<file path="config.mk">
export PLATFORM = asap7
export DESIGN_NAME = matmul_mac_engine_flat
export DESIGN_NICKNAME = d
export VERILOG_FILES = /design/src/rtl/matmul_mac_engine_if.sv /design/src/rtl/matmul_mac_engine.sv /design/src/flat_wrapper.sv
export SDC_FILE = /design/constraint.sdc
export NUM_CORES = 1
export LEC_CHECK = 0
export BUFFER_PORTS_ARGS = -buffer_cell BUFx2_ASAP7_75t_R
export CORE_MARGIN = 0.5
export CORE_UTILIZATION = 35
export CORNER = BC
export CTS_CLUSTER_DIAMETER = 5
export DETAILED_ROUTE_END_ITERATION = 7
export PLACE_DENSITY = 0.63
export SLEW_MARGIN = 30
export SYNTH_ARGS = -nofsm -noshare
export SYNTH_HDL_FRONTEND = slang
export SYNTH_SLANG_ARGS = --single-unit
export TNS_END_PERCENT = 50
</file>
<file path="constraint.sdc">
# times in ps, capacitances in fF
create_clock -name clock -period 880 [get_ports clock]
set_input_delay 176 -clock clock [delete_from_list [all_inputs] [get_ports clock]]
set_output_delay 176 -clock clock [all_outputs]
set_load 5 [all_outputs]
</file>
<file path="src/rtl/matmul_mac_engine_if.sv">
// Bus bundle between the MAC engine, its A/B/C memories and the state controller.
interface matmul_mac_engine_if #(
  parameter int N      = 4,
  parameter int DATA_W = 8,
  parameter int AW     = $clog2(N*N),
  parameter int ACC_W  = 2*DATA_W + $clog2(N)
);
  logic [1:0]               status;
  logic [AW-1:0]            a_addr;
  logic [AW-1:0]            b_addr;
  logic signed [DATA_W-1:0] a_data;
  logic signed [DATA_W-1:0] b_data;
  logic                     c_we;
  logic [AW-1:0]            c_addr;
  logic signed [ACC_W-1:0]  c_data;
  logic                     busy;
  logic                     process_finish;

  // engine side
  modport master (
    input  status, a_data, b_data,
    output a_addr, b_addr, c_we, c_addr, c_data, busy, process_finish
  );

  // controller / memory side
  modport slave (
    output status, a_data, b_data,
    input  a_addr, b_addr, c_we, c_addr, c_data, busy, process_finish
  );
endinterface

</file>
<file path="src/rtl/matmul_mac_engine.sv">
// C = A x B sequencer: one MAC per cycle, k innermost, three-stage
// issue / accumulate / write pipeline behind synchronous-read memories.
module matmul_mac_engine #(
  parameter int N      = 4,
  parameter int DATA_W = 8,
  parameter int AW     = $clog2(N*N),
  parameter int ACC_W  = 2*DATA_W + $clog2(N)
) (
  input  logic                 clock,
  input  logic                 reset,
  matmul_mac_engine_if.master  bus
);
  localparam int LW = $clog2(N);
  localparam logic [LW-1:0] MAXI = LW'(N-1);

  typedef enum logic [1:0] {IDLE, RUN, DRAIN, DONE} state_t;

  // per-issue tag travelling alongside the memory read
  typedef struct packed {
    logic          first;
    logic          last;
    logic [LW-1:0] i;
    logic [LW-1:0] j;
  } tag_t;

  state_t state_q, state_d;
  logic   drain_q;
  logic   start, adv, abort, issue_last;
  logic   busy, finish;

  logic [LW-1:0] i_q, j_q, k_q;
  logic [LW-1:0] i_n, j_n, k_n;
  logic [AW-1:0] a_addr_q, b_addr_q, c_addr_q;
  logic [1:0]    vld_pipe_q;
  tag_t          tag0_q, tag1_q;

  logic signed [2*DATA_W-1:0] prod;
  logic signed [ACC_W-1:0]    acc_q, acc_d, c_data_q;
  logic                       c_we_q, wr_d;

  // sequencing decisions shared by FSM and datapath
  always_comb begin
    issue_last = (i_q == MAXI) && (j_q == MAXI) && (k_q == MAXI);
    start      = (state_q == IDLE) && (bus.status == 2'b01);
    adv        = (state_q == RUN) && (bus.status == 2'b01) && !issue_last;
    abort      = ((state_q == RUN) || (state_q == DRAIN)) && (bus.status != 2'b01);
  end

  // state register; drain_q counts the two drain cycles
  always_ff @(posedge clock or posedge reset) begin
    if (reset) begin
      state_q <= IDLE;
      drain_q <= 1'b0;
    end else begin
      state_q <= state_d;
      drain_q <= (state_q == DRAIN) && !drain_q;
    end
  end

  // next-state logic
  always_comb begin
    state_d = state_q;
    case (state_q)
      IDLE:  if (bus.status == 2'b01) state_d = RUN;
      RUN:   if (bus.status != 2'b01) state_d = IDLE;
             else if (issue_last)     state_d = DRAIN;
      DRAIN: if (bus.status != 2'b01) state_d = IDLE;
             else if (drain_q)        state_d = DONE;
      DONE:  if (bus.status == 2'b00) state_d = IDLE;
      default: state_d = IDLE;
    endcase
  end

  // state-decoded outputs
  always_comb begin
    busy   = (state_q == RUN) || (state_q == DRAIN);
    finish = (state_q == DONE);
  end

  // next (i,j,k): k innermost, wraps carry into j then i; start restarts at 0
  always_comb begin
    k_n = k_q + 1'b1;
    j_n = j_q;
    i_n = i_q;
    if (k_q == MAXI) begin
      j_n = j_q + 1'b1;
      if (j_q == MAXI) i_n = i_q + 1'b1;
    end
    if (start) begin
      i_n = '0;
      j_n = '0;
      k_n = '0;
    end
  end

  // stage-1 MAC and stage-2 write decision
  always_comb begin
    prod  = bus.a_data * bus.b_data;
    acc_d = (tag1_q.first ? '0 : acc_q)
          + {{(ACC_W-2*DATA_W){prod[2*DATA_W-1]}}, prod};
    wr_d  = vld_pipe_q[1] && tag1_q.last && !abort;
  end

  // issue / accumulate / write pipeline; abort kills everything in flight
  always_ff @(posedge clock or posedge reset) begin
    if (reset) begin
      i_q        <= '0;
      j_q        <= '0;
      k_q        <= '0;
      a_addr_q   <= '0;
      b_addr_q   <= '0;
      vld_pipe_q <= '0;
      tag0_q     <= '0;
      tag1_q     <= '0;
      acc_q      <= '0;
      c_we_q     <= 1'b0;
      c_addr_q   <= '0;
      c_data_q   <= '0;
    end else begin
      vld_pipe_q[1] <= vld_pipe_q[0] && !abort;
      tag1_q        <= tag0_q;
      if (start || adv) begin
        i_q           <= i_n;
        j_q           <= j_n;
        k_q           <= k_n;
        a_addr_q      <= AW'({i_n, k_n});
        b_addr_q      <= AW'({k_n, j_n});
        vld_pipe_q[0] <= 1'b1;
        tag0_q        <= '{first: (k_n == '0), last: (k_n == MAXI), i: i_n, j: j_n};
      end else begin
        vld_pipe_q[0] <= 1'b0;
      end
      if (vld_pipe_q[1]) acc_q <= acc_d;
      c_we_q <= wr_d;
      if (wr_d) begin
        c_addr_q <= AW'({tag1_q.i, tag1_q.j});
        c_data_q <= acc_d;
      end
    end
  end

  assign bus.a_addr         = a_addr_q;
  assign bus.b_addr         = b_addr_q;
  assign bus.c_we           = c_we_q;
  assign bus.c_addr         = c_addr_q;
  assign bus.c_data         = c_data_q;
  assign bus.busy           = busy;
  assign bus.process_finish = finish;
endmodule

</file>
<file path="src/flat_wrapper.sv">
// flat-port wrapper written by rule: the top's interface ports become plain ports
module matmul_mac_engine_flat 
#(
  parameter int N      = 4,
  parameter int DATA_W = 8,
  parameter int AW     = $clog2(N*N),
  parameter int ACC_W  = 2*DATA_W + $clog2(N)
)
  (clock, reset, bus_status, bus_a_data, bus_b_data, bus_a_addr, bus_b_addr, bus_c_we, bus_c_addr, bus_c_data, bus_busy, bus_process_finish);
  matmul_mac_engine_if #(.N(N), .DATA_W(DATA_W), .AW(AW), .ACC_W(ACC_W)) bus_i ();
  input  logic clock;
  input  logic reset;
  input wire logic [$bits(bus_i.status)-1:0] bus_status;
  input wire logic [$bits(bus_i.a_data)-1:0] bus_a_data;
  input wire logic [$bits(bus_i.b_data)-1:0] bus_b_data;
  output wire logic [$bits(bus_i.a_addr)-1:0] bus_a_addr;
  output wire logic [$bits(bus_i.b_addr)-1:0] bus_b_addr;
  output wire logic [$bits(bus_i.c_we)-1:0] bus_c_we;
  output wire logic [$bits(bus_i.c_addr)-1:0] bus_c_addr;
  output wire logic [$bits(bus_i.c_data)-1:0] bus_c_data;
  output wire logic [$bits(bus_i.busy)-1:0] bus_busy;
  output wire logic [$bits(bus_i.process_finish)-1:0] bus_process_finish;
  assign bus_i.status = bus_status;
  assign bus_i.a_data = bus_a_data;
  assign bus_i.b_data = bus_b_data;
  assign bus_a_addr = bus_i.a_addr;
  assign bus_b_addr = bus_i.b_addr;
  assign bus_c_we = bus_i.c_we;
  assign bus_c_addr = bus_i.c_addr;
  assign bus_c_data = bus_i.c_data;
  assign bus_busy = bus_i.busy;
  assign bus_process_finish = bus_i.process_finish;
  matmul_mac_engine #(.N(N), .DATA_W(DATA_W), .AW(AW), .ACC_W(ACC_W)) u_core (.clock(clock), .reset(reset), .bus(bus_i));
endmodule
</file>
<file path="asap7_excerpts/config.mk">
# Some lines of asap7/config.mk
# A value set with ?= is a default, which the design's own settings replace.
export DONT_USE_CELLS          = *x1p*_ASAP7* *xp*_ASAP7*
export DONT_USE_CELLS          += SDF* ICG*
export MIN_ROUTING_LAYER       ?= M2
export MIN_CLK_ROUTING_LAYER   ?= M4
export MAX_ROUTING_LAYER       ?= M7
</file>
<file path="asap7_excerpts/tech.lef">
# Some lines of asap7/lef/asap7_tech_1x_201209.lef
LAYER M1
  TYPE ROUTING ;
  DIRECTION VERTICAL ;
  PITCH 0.036 ;
  WIDTH 0.018 ;
END M1
LAYER M2
  TYPE ROUTING ;
  DIRECTION HORIZONTAL ;
  WIDTH 0.018 ;
  PITCH 0.045 0.036 ;
END M2
LAYER M3
  TYPE ROUTING ;
  DIRECTION VERTICAL ;
  PITCH 0.036 ;
  WIDTH 0.018 ;
END M3
LAYER M4
  TYPE ROUTING ;
  DIRECTION HORIZONTAL ;
  PITCH 0.048 ;
  WIDTH 0.024 ;
END M4
LAYER M5
  TYPE ROUTING ;
  DIRECTION VERTICAL ;
  PITCH 0.048 ;
  WIDTH 0.024 ;
END M5
LAYER M6
  TYPE ROUTING ;
  DIRECTION HORIZONTAL ;
  PITCH 0.064 ;
  WIDTH 0.032 ;
END M6
LAYER M7
  TYPE ROUTING ;
  DIRECTION VERTICAL ;
  PITCH 0.064 ;
  WIDTH 0.032 ;
  TYPE ROUTING ;
  DIRECTION VERTICAL ;
END M7
# Some lines of asap7/lef/asap7sc7p5t_28_R_1x_220121a.lef
SITE asap7sc7p5t
  CLASS CORE ;
  SIZE 0.054 BY 0.270 ;
END asap7sc7p5t
</file>
<file path="asap7_excerpts/setRC.tcl">
# Some lines of asap7/setRC.tcl
# Resistance in kohm and capacitance in fF, per um of wire. Final timing uses extracted values instead.
set_layer_rc -layer M2 -resistance 4.62311E-02 -capacitance 1.84542E-01
set_layer_rc -layer M3 -resistance 3.63251E-02 -capacitance 1.53955E-01
set_layer_rc -layer M4 -resistance 2.03083E-02 -capacitance 1.89434E-01
set_layer_rc -layer M5 -resistance 1.93005E-02 -capacitance 1.71593E-01
set_layer_rc -layer M6 -resistance 1.18619E-02 -capacitance 1.76146E-01
set_layer_rc -layer M7 -resistance 1.25311E-02 -capacitance 1.47030E-01
set_wire_rc -signal -resistance 3.23151E-02 -capacitance 1.73323E-01
set_wire_rc -clock -resistance 5.13971E-02 -capacitance 1.44549E-01
</file>
<file path="asap7_excerpts/cells.lib">
/* An excerpt, not the whole library; the values are those that the flow read. It holds, for a
   selection of cell families, the type with the most total area after synthesis (run 1). It also
   covers part of the worst setup path after layout (run 1). Some of that path's arcs have their
   delay table, in full. All files have the units and conditions of the first. Everything else is
   left out. */
/* asap7/lib/NLDM/asap7sc7p5t_INVBUF_RVT_FF_nldm_220122.lib.gz */
library (asap7sc7p5t_INVBUF_RVT_FF_nldm_211120) {
  delay_model : table_lookup;
  capacitive_load_unit (1,ff);
  leakage_power_unit : "1pW";
  time_unit : "1ps";
  voltage_unit : "1V";
  input_threshold_pct_fall : 50;
  input_threshold_pct_rise : 50;
  nom_temperature : 0;
  nom_voltage : 0.77;
  output_threshold_pct_fall : 50;
  output_threshold_pct_rise : 50;
  slew_lower_threshold_pct_fall : 10;
  slew_lower_threshold_pct_rise : 10;
  slew_upper_threshold_pct_fall : 90;
  slew_upper_threshold_pct_rise : 90;
  operating_conditions (PVT_0P77V_0C) {
    process : 1;
    temperature : 0;
    voltage : 0.77;
  }
  lu_table_template (delay_template_7x7_x1) {
    variable_1 : input_net_transition;
    variable_2 : total_output_net_capacitance;
  }
  cell (INVx1_ASAP7_75t_R) {
    area : 0.04374;
    leakage_power () {
      value : 32.6162;
    }
    pin (Y) {
      direction : output;
      function : "!A";
      timing () {
        related_pin : "A";
        timing_sense : negative_unate;
        timing_type : combinational;
        cell_rise (delay_template_7x7_x1) {
          index_1 ("5, 10, 20, 40, 80, 160, 320");
          index_2 ("0.72, 1.44, 2.88, 5.76, 11.52, 23.04, 46.08");
          values ( \
            "5.14806, 7.10554, 10.9386, 18.4988, 33.611, 63.8098, 124.057", \
            "6.61307, 8.77241, 12.5882, 20.1878, 35.2695, 65.3812, 125.717", \
            "8.68634, 11.5546, 16.0743, 23.6779, 38.7117, 68.7532, 129.057", \
            "11.5826, 15.3862, 21.4407, 30.6086, 45.8807, 76.0423, 136.01", \
            "15.5679, 20.7902, 28.861, 41.2033, 59.6935, 89.9615, 149.886", \
            "21.3729, 28.3053, 39.0587, 55.8996, 80.5968, 117.616, 178.899", \
            "30.1036, 39.2435, 53.6985, 75.924, 109.691, 159.007, 233.942" \
          );
        }
      }
    }
    pin (A) {
      direction : input;
      capacitance : 0.683716;
    }
  }
}
/* asap7/lib/NLDM/asap7sc7p5t_SIMPLE_RVT_FF_nldm_211120.lib.gz */
library (asap7sc7p5t_SIMPLE_RVT_FF_nldm_250407) {
  lu_table_template (delay_template_7x7) {
    variable_1 : input_net_transition;
    variable_2 : total_output_net_capacitance;
  }
  cell (AND2x2_ASAP7_75t_R) {
    area : 0.08748;
    cell_leakage_power : 91.3895;
    leakage_power () {
      value : 91.3895;
    }
    pin (Y) {
      direction : output;
      function : "(A * B)";
    }
    pin (A) {
      direction : input;
      capacitance : 0.565527;
    }
    pin (B) {
      direction : input;
      capacitance : 0.577011;
    }
  }
  cell (AND3x4_ASAP7_75t_R) {
    area : 0.20412;
    pin (Y) {
      direction : output;
      function : "(A * B * C)";
      timing () {
        related_pin : "C";
        timing_sense : positive_unate;
        timing_type : combinational;
        cell_rise (delay_template_7x7) {
          index_1 ("5, 10, 20, 40, 80, 160, 320");
          index_2 ("2.88, 5.76, 11.52, 23.04, 46.08, 92.16, 184.32");
          values ( \
            "20.7938, 23.747, 28.6448, 37.1384, 52.9145, 83.7348, 145.114", \
            "21.6579, 24.6117, 29.5085, 37.9945, 53.7743, 84.599, 145.985", \
            "23.0752, 26.0258, 30.9204, 39.426, 55.1939, 86.0249, 147.426", \
            "25.0937, 28.104, 33.0699, 41.6414, 57.4585, 88.2791, 149.665", \
            "27.8364, 30.9165, 35.9627, 44.6283, 60.585, 91.4947, 152.884", \
            "31.0597, 34.289, 39.4911, 48.3417, 64.3566, 95.3247, 156.835", \
            "33.1514, 36.7311, 42.3276, 51.5006, 67.7579, 98.8182, 160.343" \
          );
        }
      }
    }
    pin (A) {
      direction : input;
      capacitance : 1.08526;
    }
    pin (B) {
      direction : input;
      capacitance : 1.04071;
    }
    pin (C) {
      direction : input;
      capacitance : 1.07619;
    }
  }
  cell (FAx1_ASAP7_75t_R) {
    area : 0.20412;
    cell_leakage_power : 145.43;
    leakage_power () {
      value : 145.43;
    }
    pin (CON) {
      direction : output;
      function : "(!A * !B) + (!A * !CI) + (!B * !CI)";
    }
    pin (SN) {
      direction : output;
      function : "(A * B * !CI) + (A * !B * CI) + (!A * B * CI) + (!A * !B * !CI)";
    }
    pin (A) {
      direction : input;
      capacitance : 2.04328;
    }
    pin (B) {
      direction : input;
      capacitance : 2.24198;
    }
    pin (CI) {
      direction : input;
      capacitance : 1.65129;
    }
  }
  cell (XNOR2x2_ASAP7_75t_R) {
    area : 0.16038;
    cell_leakage_power : 154.365;
    leakage_power () {
      value : 154.365;
    }
    pin (Y) {
      direction : output;
      function : "(A * B) + (!A * !B)";
    }
    pin (A) {
      direction : input;
      capacitance : 1.08224;
    }
    pin (B) {
      direction : input;
      capacitance : 1.01434;
    }
  }
}
/* asap7/lib/NLDM/asap7sc7p5t_SEQ_RVT_FF_nldm_220123.lib */
library (asap7sc7p5t_SEQ_RVT_FF_nldm_220123) {
  cell (DFFASRHQNx1_ASAP7_75t_R) {
    area : 0.37908;
    leakage_power () {
      value : 190.671;
    }
    pin (QN) {
      direction : output;
      function : "IQN";
    }
    pin (CLK) {
      direction : input;
      capacitance : 0.503152;
    }
    pin (D) {
      direction : input;
      capacitance : 0.623429;
    }
    pin (RESETN) {
      direction : input;
      capacitance : 0.802909;
    }
    pin (SETN) {
      direction : input;
      capacitance : 1.16446;
    }
    ff (IQN,IQNN) {
      clear : "!SETN";
      clocked_on : "CLK";
      next_state : "!D";
      preset : "!RESETN";
    }
  }
}
</file>
The excerpt's cells in the synthesized netlist (run 1).
Instances and area: DFFASRHQNx1 (number 60, total area 22.745 µm²); FAx1 (number 50, total area 10.206 µm²); XNOR2x2 (number 44, total area 7.057 µm²); AND2x2 (number 75, total area 6.561 µm²); INVx1 (number 138, total area 6.036 µm²); AND3x4 (number 1, total area 0.204 µm²); types not in the excerpt (36) (number 360, total area 38.447 µm²); all cells (number 728, total area 91.256 µm²).

Slew, load and delay along the final worst setup path (run 1). Loads are pin plus wire capacitance. Wire resistance can move a delay away from a plain table lookup.

Path kind: input port to flip-flop. Arrival at the input port: 176.0 ps.

Arcs: BUFx2 (timing arc A->Y, edges fall->fall, wire delay to the input 0.0 ps, input slew 0.1 ps, output load 11.75 fF, arc delay 23.4 ps, arrival at the output 199.5 ps); NAND2x1 (timing arc B->Y, edges fall->rise, wire delay to the input 3.5 ps, input slew 36.1 ps, output load 2.29 fF, arc delay 19.4 ps, arrival at the output 222.3 ps); FAx1 (timing arc B->SN, edges rise->fall, wire delay to the input 0.1 ps, input slew 23.1 ps, output load 1.87 fF, arc delay 45.6 ps, arrival at the output 268.1 ps); XOR2x2 (timing arc A->Y, edges fall->rise, wire delay to the input 0.2 ps, input slew 41.1 ps, output load 2.31 fF, arc delay 33.1 ps, arrival at the output 301.3 ps); FAx1 (timing arc B->SN, edges rise->rise, wire delay to the input 0.1 ps, input slew 12.1 ps, output load 0.82 fF, arc delay 27.4 ps, arrival at the output 328.8 ps); INVx1 (timing arc A->Y, edges rise->fall, wire delay to the input 0.1 ps, input slew 27.3 ps, output load 2.28 fF, arc delay 13.9 ps, arrival at the output 342.7 ps); FAx1 (timing arc B->CON, edges fall->rise, wire delay to the input 0.1 ps, input slew 17.9 ps, output load 7.57 fF, arc delay 53.9 ps, arrival at the output 396.8 ps); FAx1 (timing arc CON->SN, edges rise->fall, wire delay to the input 0.0 ps, input slew 103.4 ps, output load 1.52 fF, arc delay 24.6 ps, arrival at the output 421.4 ps); INVx1 (timing arc A->Y, edges fall->rise, wire delay to the input 0.1 ps, input slew 34.6 ps, output load 2.36 fF, arc delay 17.9 ps, arrival at the output 439.3 ps); FAx1 (timing arc B->CON, edges rise->fall, wire delay to the input 0.2 ps, input slew 22.7 ps, output load 4.16 fF, arc delay 31.4 ps, arrival at the output 470.9 ps); FAx1 (timing arc CON->SN, edges fall->rise, wire delay to the input 0.0 ps, input slew 48.3 ps, output load 0.75 fF, arc delay 17.9 ps, arrival at the output 488.8 ps); INVx1 (timing arc A->Y, edges rise->fall, wire delay to the input 0.1 ps, input slew 26.5 ps, output load 2.27 fF, arc delay 13.7 ps, arrival at the output 502.6 ps); [3 not listed]; INVx1 (timing arc A->Y, edges rise->fall, wire delay to the input 0.1 ps, input slew 10.3 ps, output load 1.70 fF, arc delay 8.6 ps, arrival at the output 585.1 ps); FAx1 (timing arc CI->CON, edges fall->rise, wire delay to the input 0.1 ps, input slew 11.0 ps, output load 1.84 fF, arc delay 21.2 ps, arrival at the output 606.4 ps); INVx1 (timing arc A->Y, edges rise->fall, wire delay to the input 0.1 ps, input slew 36.2 ps, output load 1.93 fF, arc delay 14.2 ps, arrival at the output 620.7 ps); AO32x1 (timing arc A1->Y, edges fall->fall, wire delay to the input 0.2 ps, input slew 18.3 ps, output load 0.59 fF, arc delay 21.5 ps, arrival at the output 642.3 ps); AO32x1 (timing arc B1->Y, edges fall->fall, wire delay to the input 0.1 ps, input slew 8.1 ps, output load 2.96 fF, arc delay 27.9 ps, arrival at the output 670.3 ps); AO21x1 (timing arc A2->Y, edges fall->fall, wire delay to the input 0.2 ps, input slew 19.7 ps, output load 1.70 fF, arc delay 20.2 ps, arrival at the output 690.7 ps); AO32x1 (timing arc B2->Y, edges fall->fall, wire delay to the input 0.1 ps, input slew 13.9 ps, output load 1.42 fF, arc delay 26.0 ps, arrival at the output 716.8 ps); AOI21x1 (timing arc B->Y, edges fall->rise, wire delay to the input 0.1 ps, input slew 12.1 ps, output load 2.25 fF, arc delay 13.7 ps, arrival at the output 730.6 ps); MAJx2 (timing arc C->Y, edges rise->rise, wire delay to the input 0.1 ps, input slew 32.0 ps, output load 2.63 fF, arc delay 24.0 ps, arrival at the output 754.7 ps); AND3x4 (timing arc C->Y, edges rise->rise, wire delay to the input 0.2 ps, input slew 12.7 ps, output load 3.99 fF, arc delay 23.1 ps, arrival at the output 778.0 ps); OR2x2 (timing arc B->Y, edges rise->rise, wire delay to the input 0.3 ps, input slew 12.7 ps, output load 0.66 fF, arc delay 14.5 ps, arrival at the output 792.8 ps); OA211x2 (timing arc A1->Y, edges rise->rise, wire delay to the input 0.1 ps, input slew 6.4 ps, output load 0.70 fF, arc delay 18.3 ps, arrival at the output 811.1 ps).

Arrival time: 811.2 ps. Data required time: 911.5 ps. Setup slack: 100.3 ps.

==> results.md, run 1 <==
* Root Buffer: BUFx4
* Gr busiest metal: M2
* Fillers at 1309
* Clk buf depth at 2
* Crit Path Category: in2reg
* HP Class: reg2reg
* Seq/Total Area, Yosys at roughly 25%
* Drc violations at 0
* CP max stage cell: FAx1
* Final core occ at between 30% and 40%
* Largest cells by area after synthesis: DFFASRHQNx1, FAx1, XNOR2x2
* Routed wl M4 at about 75 um
* Top cell type by total area after synthesis: DFFASRHQNx1
* Leakage power at roughly 61 nW
* Layout Nets at about 880
* Core area at about 260 sq um
* Vias in the first global route at 5675
* Vias per inst at between 6 and 7
* CTS tree: done
* Synth-to-Final Area Change at 9.83%
* Diode count at 0
* Port Buffer Count at between 50 and 60
* Max-cap viol count at 0
* Fmax at around 1300 MHz
* GRT M3 Usage at between 10 and 15%
* Slew HR at 42.8%
* Worst-skew pair later-pin latency at roughly 46 ps
* Worst path required time at 911 ps
* Gr ovfl total at 0
* Grt M2 use at between 10% and 20%
* DR iter-0 viols at about 130
* Critical path depth in cells at 25
* Crit-path max FO at 13
* Post-synth ARST share at between 90% and 100%
* Post-cts sizing count at 0
* Starting Density at approximately 36%
* First-pass GRT wire length at 2590 um
* Number of distinct library cells after synthesis at 42
* Power per standard cell area at approximately 12000 nW/um^2
* FP Rows at roughly 60
* Post-Route WL at about 1500 um
* Post-Route Setup TNS at 0 ps
* Largest net degree at the start of global routing at 61
* Vias at between 5000 and 6000
* Cell Area, Placed at a little under 100 sq um
* Post-detail-place hpwl at 1190 um
* Total chip power at between 0.001 and 0.0015 W
* Hold path cells at 1
* Delay-heaviest family, CP: adder cells
* Routability cong. at between 0.5 and 0.6
* Layout Skew at 2.82 ps
* H-tree depth at 3
* # IOs at between 50 and 60
* Finished Layout Cells at just over 900
* Post-synth top flop: DFFASRHQNx1
* Post-Syn Area per Cell at between 0.1 and 0.15 sq um
* RSZ-0062 raised after global routing: false
* Worst endpoint data arrival time at 811 ps
* Endpoints failing hold at 0
* M3 WL at roughly 800 um
* DR pass1 iterations at 4
* Hold_buf cts at 0
* Max-slew violations at 0
* # setup viols final at 0
* Post-CTS Setup Inserts at 0
* Mapped cell area at approximately 90 sq um
* Worst path most repeated cell: FAx1
* YS warnings at 1
* Clk sink count at 60
* CP Capture Type: flop
* Synth top area share at 24.9%
* Worst-Margin Slew at 183 ps
* CTS buffer count at 9
* GR Util M4 at between 1.5 and 2%
* Final instance area at 100 sq um
* VDD IR max at ~4.3 mV
* Global-route usage over all layers at under 10%
* Most common cell in the netlist: INVx1
* Gate Count Post-Synth at approximately 730
* Worst r2r path cells at 24
* Share of layout cells above drive strength 1 at between 30% and 40%
* Wirelength per Cell at 1.62 um
* Startpoint Class: primary input
* Most frequent cells after synthesis: INVx1, AND2x2, DFFASRHQNx1
* Worst-path clk slew at 14 ps
* Largest stage delay, worst path at around 80 ps
* DRT M2 WL at 590 um
* Post-synthesis register bit count at 60
* Status: completed
* Total die area at 294 sq um
* Final worst-path cycle share at between 80% and 90%
* Worst path bufs/invs at 6
* Die H at around 17 um
* Placed insts at between 900 and 1000
* Routed Antenna Nets at 0
* Crit path time final at 780 ps
* Die X at 17.1 um
metrics by stage:
step	hold slack, ps	worst slack, ps
global placement	34.8	61.3
CTS	33.5	103
global route	34.7	71.8
finish	32.9	100
floorplan	33.6	94.6
detailed placement	34.7	56.3
area by class of cell:
cell class	instances	area, sq um	area share, %
Sequential cell	60	22.7	22.7
Tap cell	118	3.44	3.43
Multi-Input combinational cell	484	58.9	58.8
Inverter	138	6.05	6.04
Clock buffer	14	1.87	1.86
Tie cell	60	2.62	2.62
Timing Repair Buffer	56	4.55	4.54
sequential cells by signal, indices dropped and copies added, names as in the netlist:
signal and count:
u_core.bus.c_addr 4, u_core.tag0_q 4, u_core.drain_q 1, u_core.tag1_q 6
u_core.acc_q 18, u_core.bus.c_we 1, u_core.bus.c_data 18, u_core.bus.a_addr 1
u_core.bus.b_addr 3, u_core.vld_pipe_q 2, u_core.state_q 2
layout by cell type (no fill, tap or decap), types with 3 or more instances in the layout:
| master | netlist | final |
|---|---|---|
| INVx1 | 138 | 137 |
| AND2x2 | 75 | 75 |
| DFFASRHQNx1 | 60 | 60 |
| TIEHIx1 | 1 | 60 |
| NAND2x1 | 56 | 56 |
| BUFx2 | 39 | 53 |
| FAx1 | 50 | 50 |
| XNOR2x2 | 44 | 44 |
| OA21x2 | 42 | 42 |
| AO21x1 | 27 | 27 |
| NOR2x1 | 23 | 23 |
| XOR2x2 | 23 | 23 |
| AND3x1 | 18 | 18 |
| MAJx2 | 14 | 14 |
| AOI21x1 | 13 | 13 |
| OR3x1 | 12 | 12 |
| OR2x2 | 12 | 12 |
| BUFx4 | 0 | 9 |
| AND4x1 | 8 | 8 |
| OAI21x1 | 8 | 8 |
| OA211x2 | 8 | 8 |
| OA31x2 | 7 | 7 |
| AO32x1 | 6 | 6 |
| OR4x1 | 5 | 5 |
| AOI22x1 | 3 | 3 |
| OAI22x1 | 3 | 3 |
| AO31x2 | 3 | 3 |
| AOI211x1 | 3 | 3 |
| NOR3x1 | 3 | 3 |
| BUFx12 | 0 | 3 |
routing by layer:
layer / vias to the layer above / share of wire (%)
M7: - / 0
M6: 0 / 0
M5: 0 / 2.2
M4: 51 / 5.0
M3: 220 / 54
M2: 3340 / 39
M1: 2272 / -
cells by family (layout without fill, tap and decap cells):
logic type / count (synthesis) / after routing / share of synthesized area, %
compound gates: 132 / 132 / 17.4
xor+xnor: 68 / 68 / 12.0
fa+ha+maj: 64 / 64 / 13.2
buf+inv: 183 / 208 / 10.4
flops: 60 / 60 / 24.9
other cells: 1 / 60 / 0.0479
simple gates: 220 / 220 / 22.0
worst reg2reg max path: cells and delay by family (launching register included):
family,cells,stage delay [ps]
adders and majority gates,9,205
AOI/OAI and AO/OA,7,137
buffers and inverters,5,120
DFF,1,91
and+or+nand+nor,3,63
power by group:
| group | leakage (nW) | internal (W) | switching, W | total (W) |
|---|---|---|---|---|
| combinational | 52.1 | 0.000479 | 0.000475 | 0.000954 |
| clock | 1.57 | 0.0000536 | 0.0000357 | 0.0000893 |
| sequential | 6.92 | 0.000160 | 0.0000383 | 0.000198 |
final timing paths:
path                                   endpoint        startpoint  slack (ps)
max                            u_core.acc_q[16]     bus_b_data[2]         100
min                            u_core.tag1_q[4]  u_core.tag0_q[4]          33
max reg2reg                    u_core.acc_q[16]  u_core.tag1_q[5]         250
min reg2reg                    u_core.tag1_q[4]  u_core.tag0_q[4]          33
max in group asynchronous  u_core.bus.c_data[2]             reset         672
min in group asynchronous       u_core.bus.c_we             reset         138
Power figures use the tool's default switching activity.
==> run 2, diff against run 1 <==
==> constraint.sdc (replaced) <==
# times in ps, capacitances in fF
create_clock -name clock -period 1000 [get_ports clock]
set_input_delay 200 -clock clock [delete_from_list [all_inputs] [get_ports clock]]
set_output_delay 200 -clock clock [all_outputs]
set_load 5 [all_outputs]
==> run 2 against run 1 <==
Net effect: final area decreased by 0.20%; largest cell class unchanged; sequential power decreased by 12%; clock-buffer cell count decreased by 1; via count decreased by 0.17%; critical path type unchanged; hold slack improved by 0.28 ps; die area unchanged; clock skew increased by 0.35 ps; critical path depth unchanged; highest routed layer unchanged.
==> results.md, run 2 (synthesis gave the netlist of run 1 again) <==
* Delay-heaviest family, CP: adder cells
* Worst-skew pair later-pin latency at 46 ps
* CP max stage cell: FAx1
* # setup viols final at 0
* VDD IR max at between 4 and 5 mV
* Post-cts sizing count at 0
* Layout Nets at 878
* CP Capture Type: flop
* Sw Ratio at 44.5%
* Diode count at 0
* Worst-path clk slew at between 10 and 15 ps
* Final instance area at ~100 sq um
* Max-cap viol count at 0
* CTS buffer count at 9
* Most common cell after layout, fill and taps aside: INVx1
* Finished Layout Cells at approximately 930
* Crit path time final at roughly 800 ps
* Crit Path Category: in2reg
* # IOs at 53
* Endpoints failing hold at 0
* Routability cong. at approximately 0.54
* Slew HR at approximately 44%
* CTS tree: done
* Worst endpoint data arrival time at about 830 ps
* DR iter-0 viols at roughly 130
* Routed Antenna Nets at 0
* Combinational share of power at 77.4%
* M3 WL at between 700 and 800 um
* Clk buf depth at 2
* Worst-Margin Slew at between 150 and 200 ps
* Vias in the first global route at between 5000 and 6000
* Status: completed
* Vias per inst at between 6 and 7
* H-tree depth at 3
* Seq pwr share at about 16%
* Power share of the clock group at under 10%
* Hold path endpoint: u_core.tag1_q[4]
* Cell Area, Placed at approximately 98 sq um
* Worst path most repeated cell: FAx1
* Max-slew violations at 0
* Gr ovfl total at 0
* First-pass GRT wire length at 2580 um
* Post-CTS Setup Inserts at 0
* Pint at around 0.0006 W
* DR pass1 iterations at 4
* Switch Pwr at between 0.0004 and 0.0005 W
* Global-route usage over all layers at ~6.5%
* Layout Skew at 3.17 ps
* Hold slack at approximately 33 ps
* HP Class: reg2reg
* Post-Route Setup TNS at 0 ps
* Root Buffer: BUFx4
* R2r setup slk at 372 ps
* Hold path startpoint: u_core.tag0_q[4]
* Share of layout cells above drive strength 1 at a little under two fifths
* Drc violations at 0
* Core area at 256 sq um
* Startpoint Class: primary input
* Hold path cells at 1
* Total die area at 294 sq um
* Hold_buf cts at 0
* Port Buffer Count at 52
* DRT M2 WL at 607 um
* Post-detail-place hpwl at ~1200 um
* Die H at 17.1 um
* Clk sink count at 60
* FP Rows at 59
* Largest stage delay, worst path at approximately 77 ps
* RSZ-0062 raised after global routing: false
* Reg-to-reg startpoint: u_core.tag1_q[5]
* Most frequent cells in the layout: INVx1, AND2x2, DFFASRHQNx1, TIEHIx1, NAND2x1
* Worst path required time at ~1000 ps
* Vias at ~6000
* Leakage power at 60.3 nW
* Wirelength per Cell at 1.62 um
* Worst r2r dst: u_core.acc_q[16]
* Starting Density at a little over a third
* Synth-to-Final Area Change at 9.60%
* Crit-path max FO at 13
* Worst path bufs/invs at 6
* Largest net degree at the start of global routing at 61
* Post-Route WL at 1510 um
* Placed insts at just over 900
* Power per standard cell area at approximately 11000 nW/um^2
* Final worst-path cycle share at around four fifths
* Routed wl M4 at between 60 and 70 um
* Fmax at between 1000 and 1500 MHz
* Die X at about 17 um
* Worst r2r path cells at 24
==> run 2: worst max-delay path by stage <==
stage	start	end	slack, ps	depth (start not counted)
finish	bus_b_data[2]	u_core.acc_q[16]	199	25
global route	bus_b_data[2]	u_core.acc_q[16]	164	25
CTS	bus_b_data[2]	u_core.acc_q[16]	197	25
detailed placement	bus_b_data[2]	u_core.acc_q[16]	150	25
global placement	bus_b_data[2]	u_core.acc_q[16]	157	25
floorplan	bus_b_data[0]	u_core.acc_q[16]	191	27
==> run 2: power by group through the flow <==
stage	clock network, W	registers, W	logic [W]
2_1_floorplan	0	0.000163	0.000789
3_3_place_gp	0	0.000177	0.000840
3_5_place_dp	0	0.000177	0.000844
4_1_cts	0.0000721	0.000175	0.000846
5_1_grt	0.0000749	0.000177	0.000882
6_report	0.0000709	0.000174	0.000840
==> run 2: through the flow <==
step,setup slack (ps),power (W),util (%)
2_1_floorplan,191,0.000952,-
3_3_place_gp,157,0.00102,38.1
3_5_place_dp,150,0.00102,38.1
4_1_cts,197,0.00109,38.8
5_1_grt,164,0.00113,39.0
6_report,199,0.00109,39.0
==> run 2: final cells by class <==
| type | count | area (sq um) |
|---|---|---|
| fill | 1312 | 156 |
| multi-input combinational | 484 | 58.9 |
| sequential | 60 | 22.7 |
| inverter | 138 | 6.05 |
| timing repair buffer | 55 | 4.52 |
| tap | 118 | 3.44 |
| tie | 60 | 2.62 |
| clock buffer | 13 | 1.62 |
| clock inverter | 1 | 0.0729 |
==> run 2: layer usage <==
layer,vias to the layer above,track usage [%],share of wire [%]
M5,0,1.25,2.1
M6,0,0,0
M1,2269,-,-
M2,3350,15.3,40
M3,205,13.8,53
M7,-,0,0
M4,49,1.31,4.5
==> run 3, diff against run 2 <==
--- a/config.mk
+++ b/config.mk
@@ -5,13 +5,14 @@
 export SDC_FILE = /design/constraint.sdc
 export NUM_CORES = 1
 export LEC_CHECK = 0
+export ABC_AREA = 1
 export BUFFER_PORTS_ARGS = -buffer_cell BUFx2_ASAP7_75t_R
 export CORE_MARGIN = 0.5
 export CORE_UTILIZATION = 35
 export CORNER = BC
 export CTS_CLUSTER_DIAMETER = 5
 export DETAILED_ROUTE_END_ITERATION = 7
-export PLACE_DENSITY = 0.63
+export PLACE_DENSITY = 0.65
 export SLEW_MARGIN = 30
 export SYNTH_ARGS = -nofsm -noshare
 export SYNTH_HDL_FRONTEND = slang
==> constraint.sdc (replaced) <==
# times in ps, capacitances in fF
create_clock -name clock -period 710 [get_ports clock]
set_input_delay 142 -clock clock [delete_from_list [all_inputs] [get_ports clock]]
set_output_delay 142 -clock clock [all_outputs]
set_load 5 [all_outputs]
==> run 3 against run 2 <==
Net effect: non-clock buffer count down 2; synthesized cell count did not move; area after synthesis shrank 2.8%.
==> results.md, run 3 <==
* Drc violations at 0
* Layout Skew at about 2.9 ps
* Vias in the first global route at around 5600
* GRT M3 Usage at 13.8%
* Largest stage delay, worst path at approximately 42 ps
* GR Util M4 at about 1.4%
* Post-CTS Setup Inserts at 0
* Post-Route Setup TNS at 0 ps
* # IOs at 53
* Routability cong. at 0.536
* Post-synth top flop: DFFASRHQNx1
* Clk sink count at 60
* Most frequent cells after synthesis: INVx1, NOR2x1, DFFASRHQNx1
* Power per standard cell area at between 15000 and 20000 nW/um^2
* Grt M2 use at ~14%
* Mapped cell area at 88.7 sq um
* CP max stage cell: FAx1
* Most frequent cells in the layout: INVx1, NOR2x1, DFFASRHQNx1, TIEHIx1, AND2x2
* Starting Density at approximately 36%
* Routed Antenna Nets at 0
* Worst endpoint data arrival time at roughly 650 ps
* Gate Count Post-Synth at about 730
* Global-route usage over all layers at 6.22%
* Share of layout cells above drive strength 1 at 26.2%
* Worst-skew pair later-pin latency at about 46 ps
* Fillers at roughly 1300
* Post-detail-place hpwl at about 1100 um
* Gr busiest metal: M2
* Worst path most repeated cell: INVx1
* Cell Area, Placed at between 90 and 100 sq um
* Final instance area at a little under 100 sq um
* Synth top area share at 25.6%
* Endpoints failing hold at 0
* VDD IR max at ~6.1 mV
* Startpoint Class: primary input
* Leakage power at between 50 and 60 nW
* Die X at about 17 um
* Most common cell in the netlist: INVx1
* Gr ovfl total at 0
* H-tree depth at 3
* RSZ-0062 raised after global routing: false
* Post-synthesis register bit count at 60
* Post-synth ARST share at 100%
* Root Buffer: BUFx4
* First-pass GRT wire length at between 2000 and 2500 um
* Worst-Margin Slew at roughly 220 ps
* CTS buffer count at 9
* FP Rows at 58
* DR iter-0 viols at 96
* Layout Nets at just under 900
* Hold_buf cts at 0
* Status: completed
* Total die area at around 290 sq um
* Crit Path Category: in2reg
* Vias per inst at 5.95
* Post-cts sizing count at 0
* Diode count at 0
* Slew HR at between 30% and 40%
* YS warnings at 1
* Seq/Total Area, Yosys at about a quarter
* Most common cell after layout, fill and taps aside: INVx1
* Vias at 5576
* Die H at 16.9 um
* Core area at between 200 and 250 sq um
* # setup viols final at 0
* Top cell type by total area after synthesis: DFFASRHQNx1
* DP Worst Slack at about 40 ps
* DR pass1 iterations at 4
* Post-Route WL at 1360 um
* Worst-path clk slew at 14 ps
* Total chip power at between 0.001 and 0.0015 W
* Max-cap viol count at 0
* Post-route setup slack at 86.9 ps
* HP Class: reg2reg
* Max-slew violations at 0
* Synth-to-Final Area Change at 9.85%
* Clk buf depth at 2
* Largest net degree at the start of global routing at slightly above 60
* Final worst-path cycle share at 87.8%
* CP Capture Type: flop
* Number of distinct library cells after synthesis at 36
* CTS tree: done
* Port Buffer Count at 52
* Crit path time final at about 620 ps
* Post-Syn Area per Cell at about 0.12 sq um
* Crit-path max FO at 9
* Fmax at around 1600 MHz
* Wirelength per Cell at ~1.5 um
* Worst path required time at 741 ps
* Largest cells by area after synthesis: DFFASRHQNx1, FAx1, NOR2x1
==> run 3: cells by family after synthesis <==
| family | synth area share (%) |
|---|---|
| flops | 25.6 |
| simple gates | 24.1 |
| compound gates | 16.3 |
| fa+ha+maj | 12.5 |
| buf+inv | 11.0 |
| xor+xnor | 10.4 |
| other cells | 0.0493 |
==> run 3: critical path, delay by kind of cell <==
kind	cells	cell delay [ps]
AND/OR/NAND/NOR	8	122
XOR/XNOR	3	80
adder cells (fa/ha/maj)	4	145
buffers and inverters	6	99
AO/OA/AOI/OAI	5	61
==> run 3: routing by layer <==
metal,share of wire (%),wire (um),vias to the layer above
M1,-,-,2193
M2,40,542,3170
M3,54,732,166
M4,4.1,56,47
M5,2.1,28,0
M6,0,0,0
M7,0,0,-
==> run 3: final cells by class <==
type | instances | area, sq um | share of cell area (%)
timing repair buffer | 53 | 3.88 | 3.98
tap | 116 | 3.38 | 3.47
tie | 60 | 2.62 | 2.69
inverter | 155 | 7.00 | 7.18
clock buffer | 13 | 1.57 | 1.62
sequential | 60 | 22.7 | 23.3
multi-input combinational | 479 | 56.1 | 57.6
clock inverter | 1 | 0.0729 | 0.0748
==> run 3: stage by stage <==
step | cells | utilization (%) | hold WS, ps
final | 937 | 39.2 | 32.1
after floorplan | 787 | - | 32.4
after global placement | 923 | 38.5 | 33.2
after global routing | 937 | 39.2 | 32.7
after detailed placement | 923 | 38.5 | 33.7
after CTS | 937 | 39.2 | 32.2
==> run 3: worst paths after layout <==
check                                     start               endpoint  slack [ps]  depth (start not counted)
hold / removal             u_core.vld_pipe_q[0]   u_core.vld_pipe_q[1]          32                          1
setup reg to reg               u_core.tag1_q[5]  u_core.bus.c_data[16]         181                         23
max in group asynchronous                 reset       u_core.tag0_q[2]         522                          2
min in group asynchronous                 reset  u_core.bus.c_data[15]         132                          2
setup / recovery                  bus_a_data[7]  u_core.bus.c_data[15]          87                         26
hold reg to reg            u_core.vld_pipe_q[0]   u_core.vld_pipe_q[1]          32                          1
==> run 3: power by group <==
group | switching [W] | internal (W)
clock | 0.0000433 | 0.0000546
combinational | 0.000629 | 0.000503
sequential | 0.0000439 | 0.000200
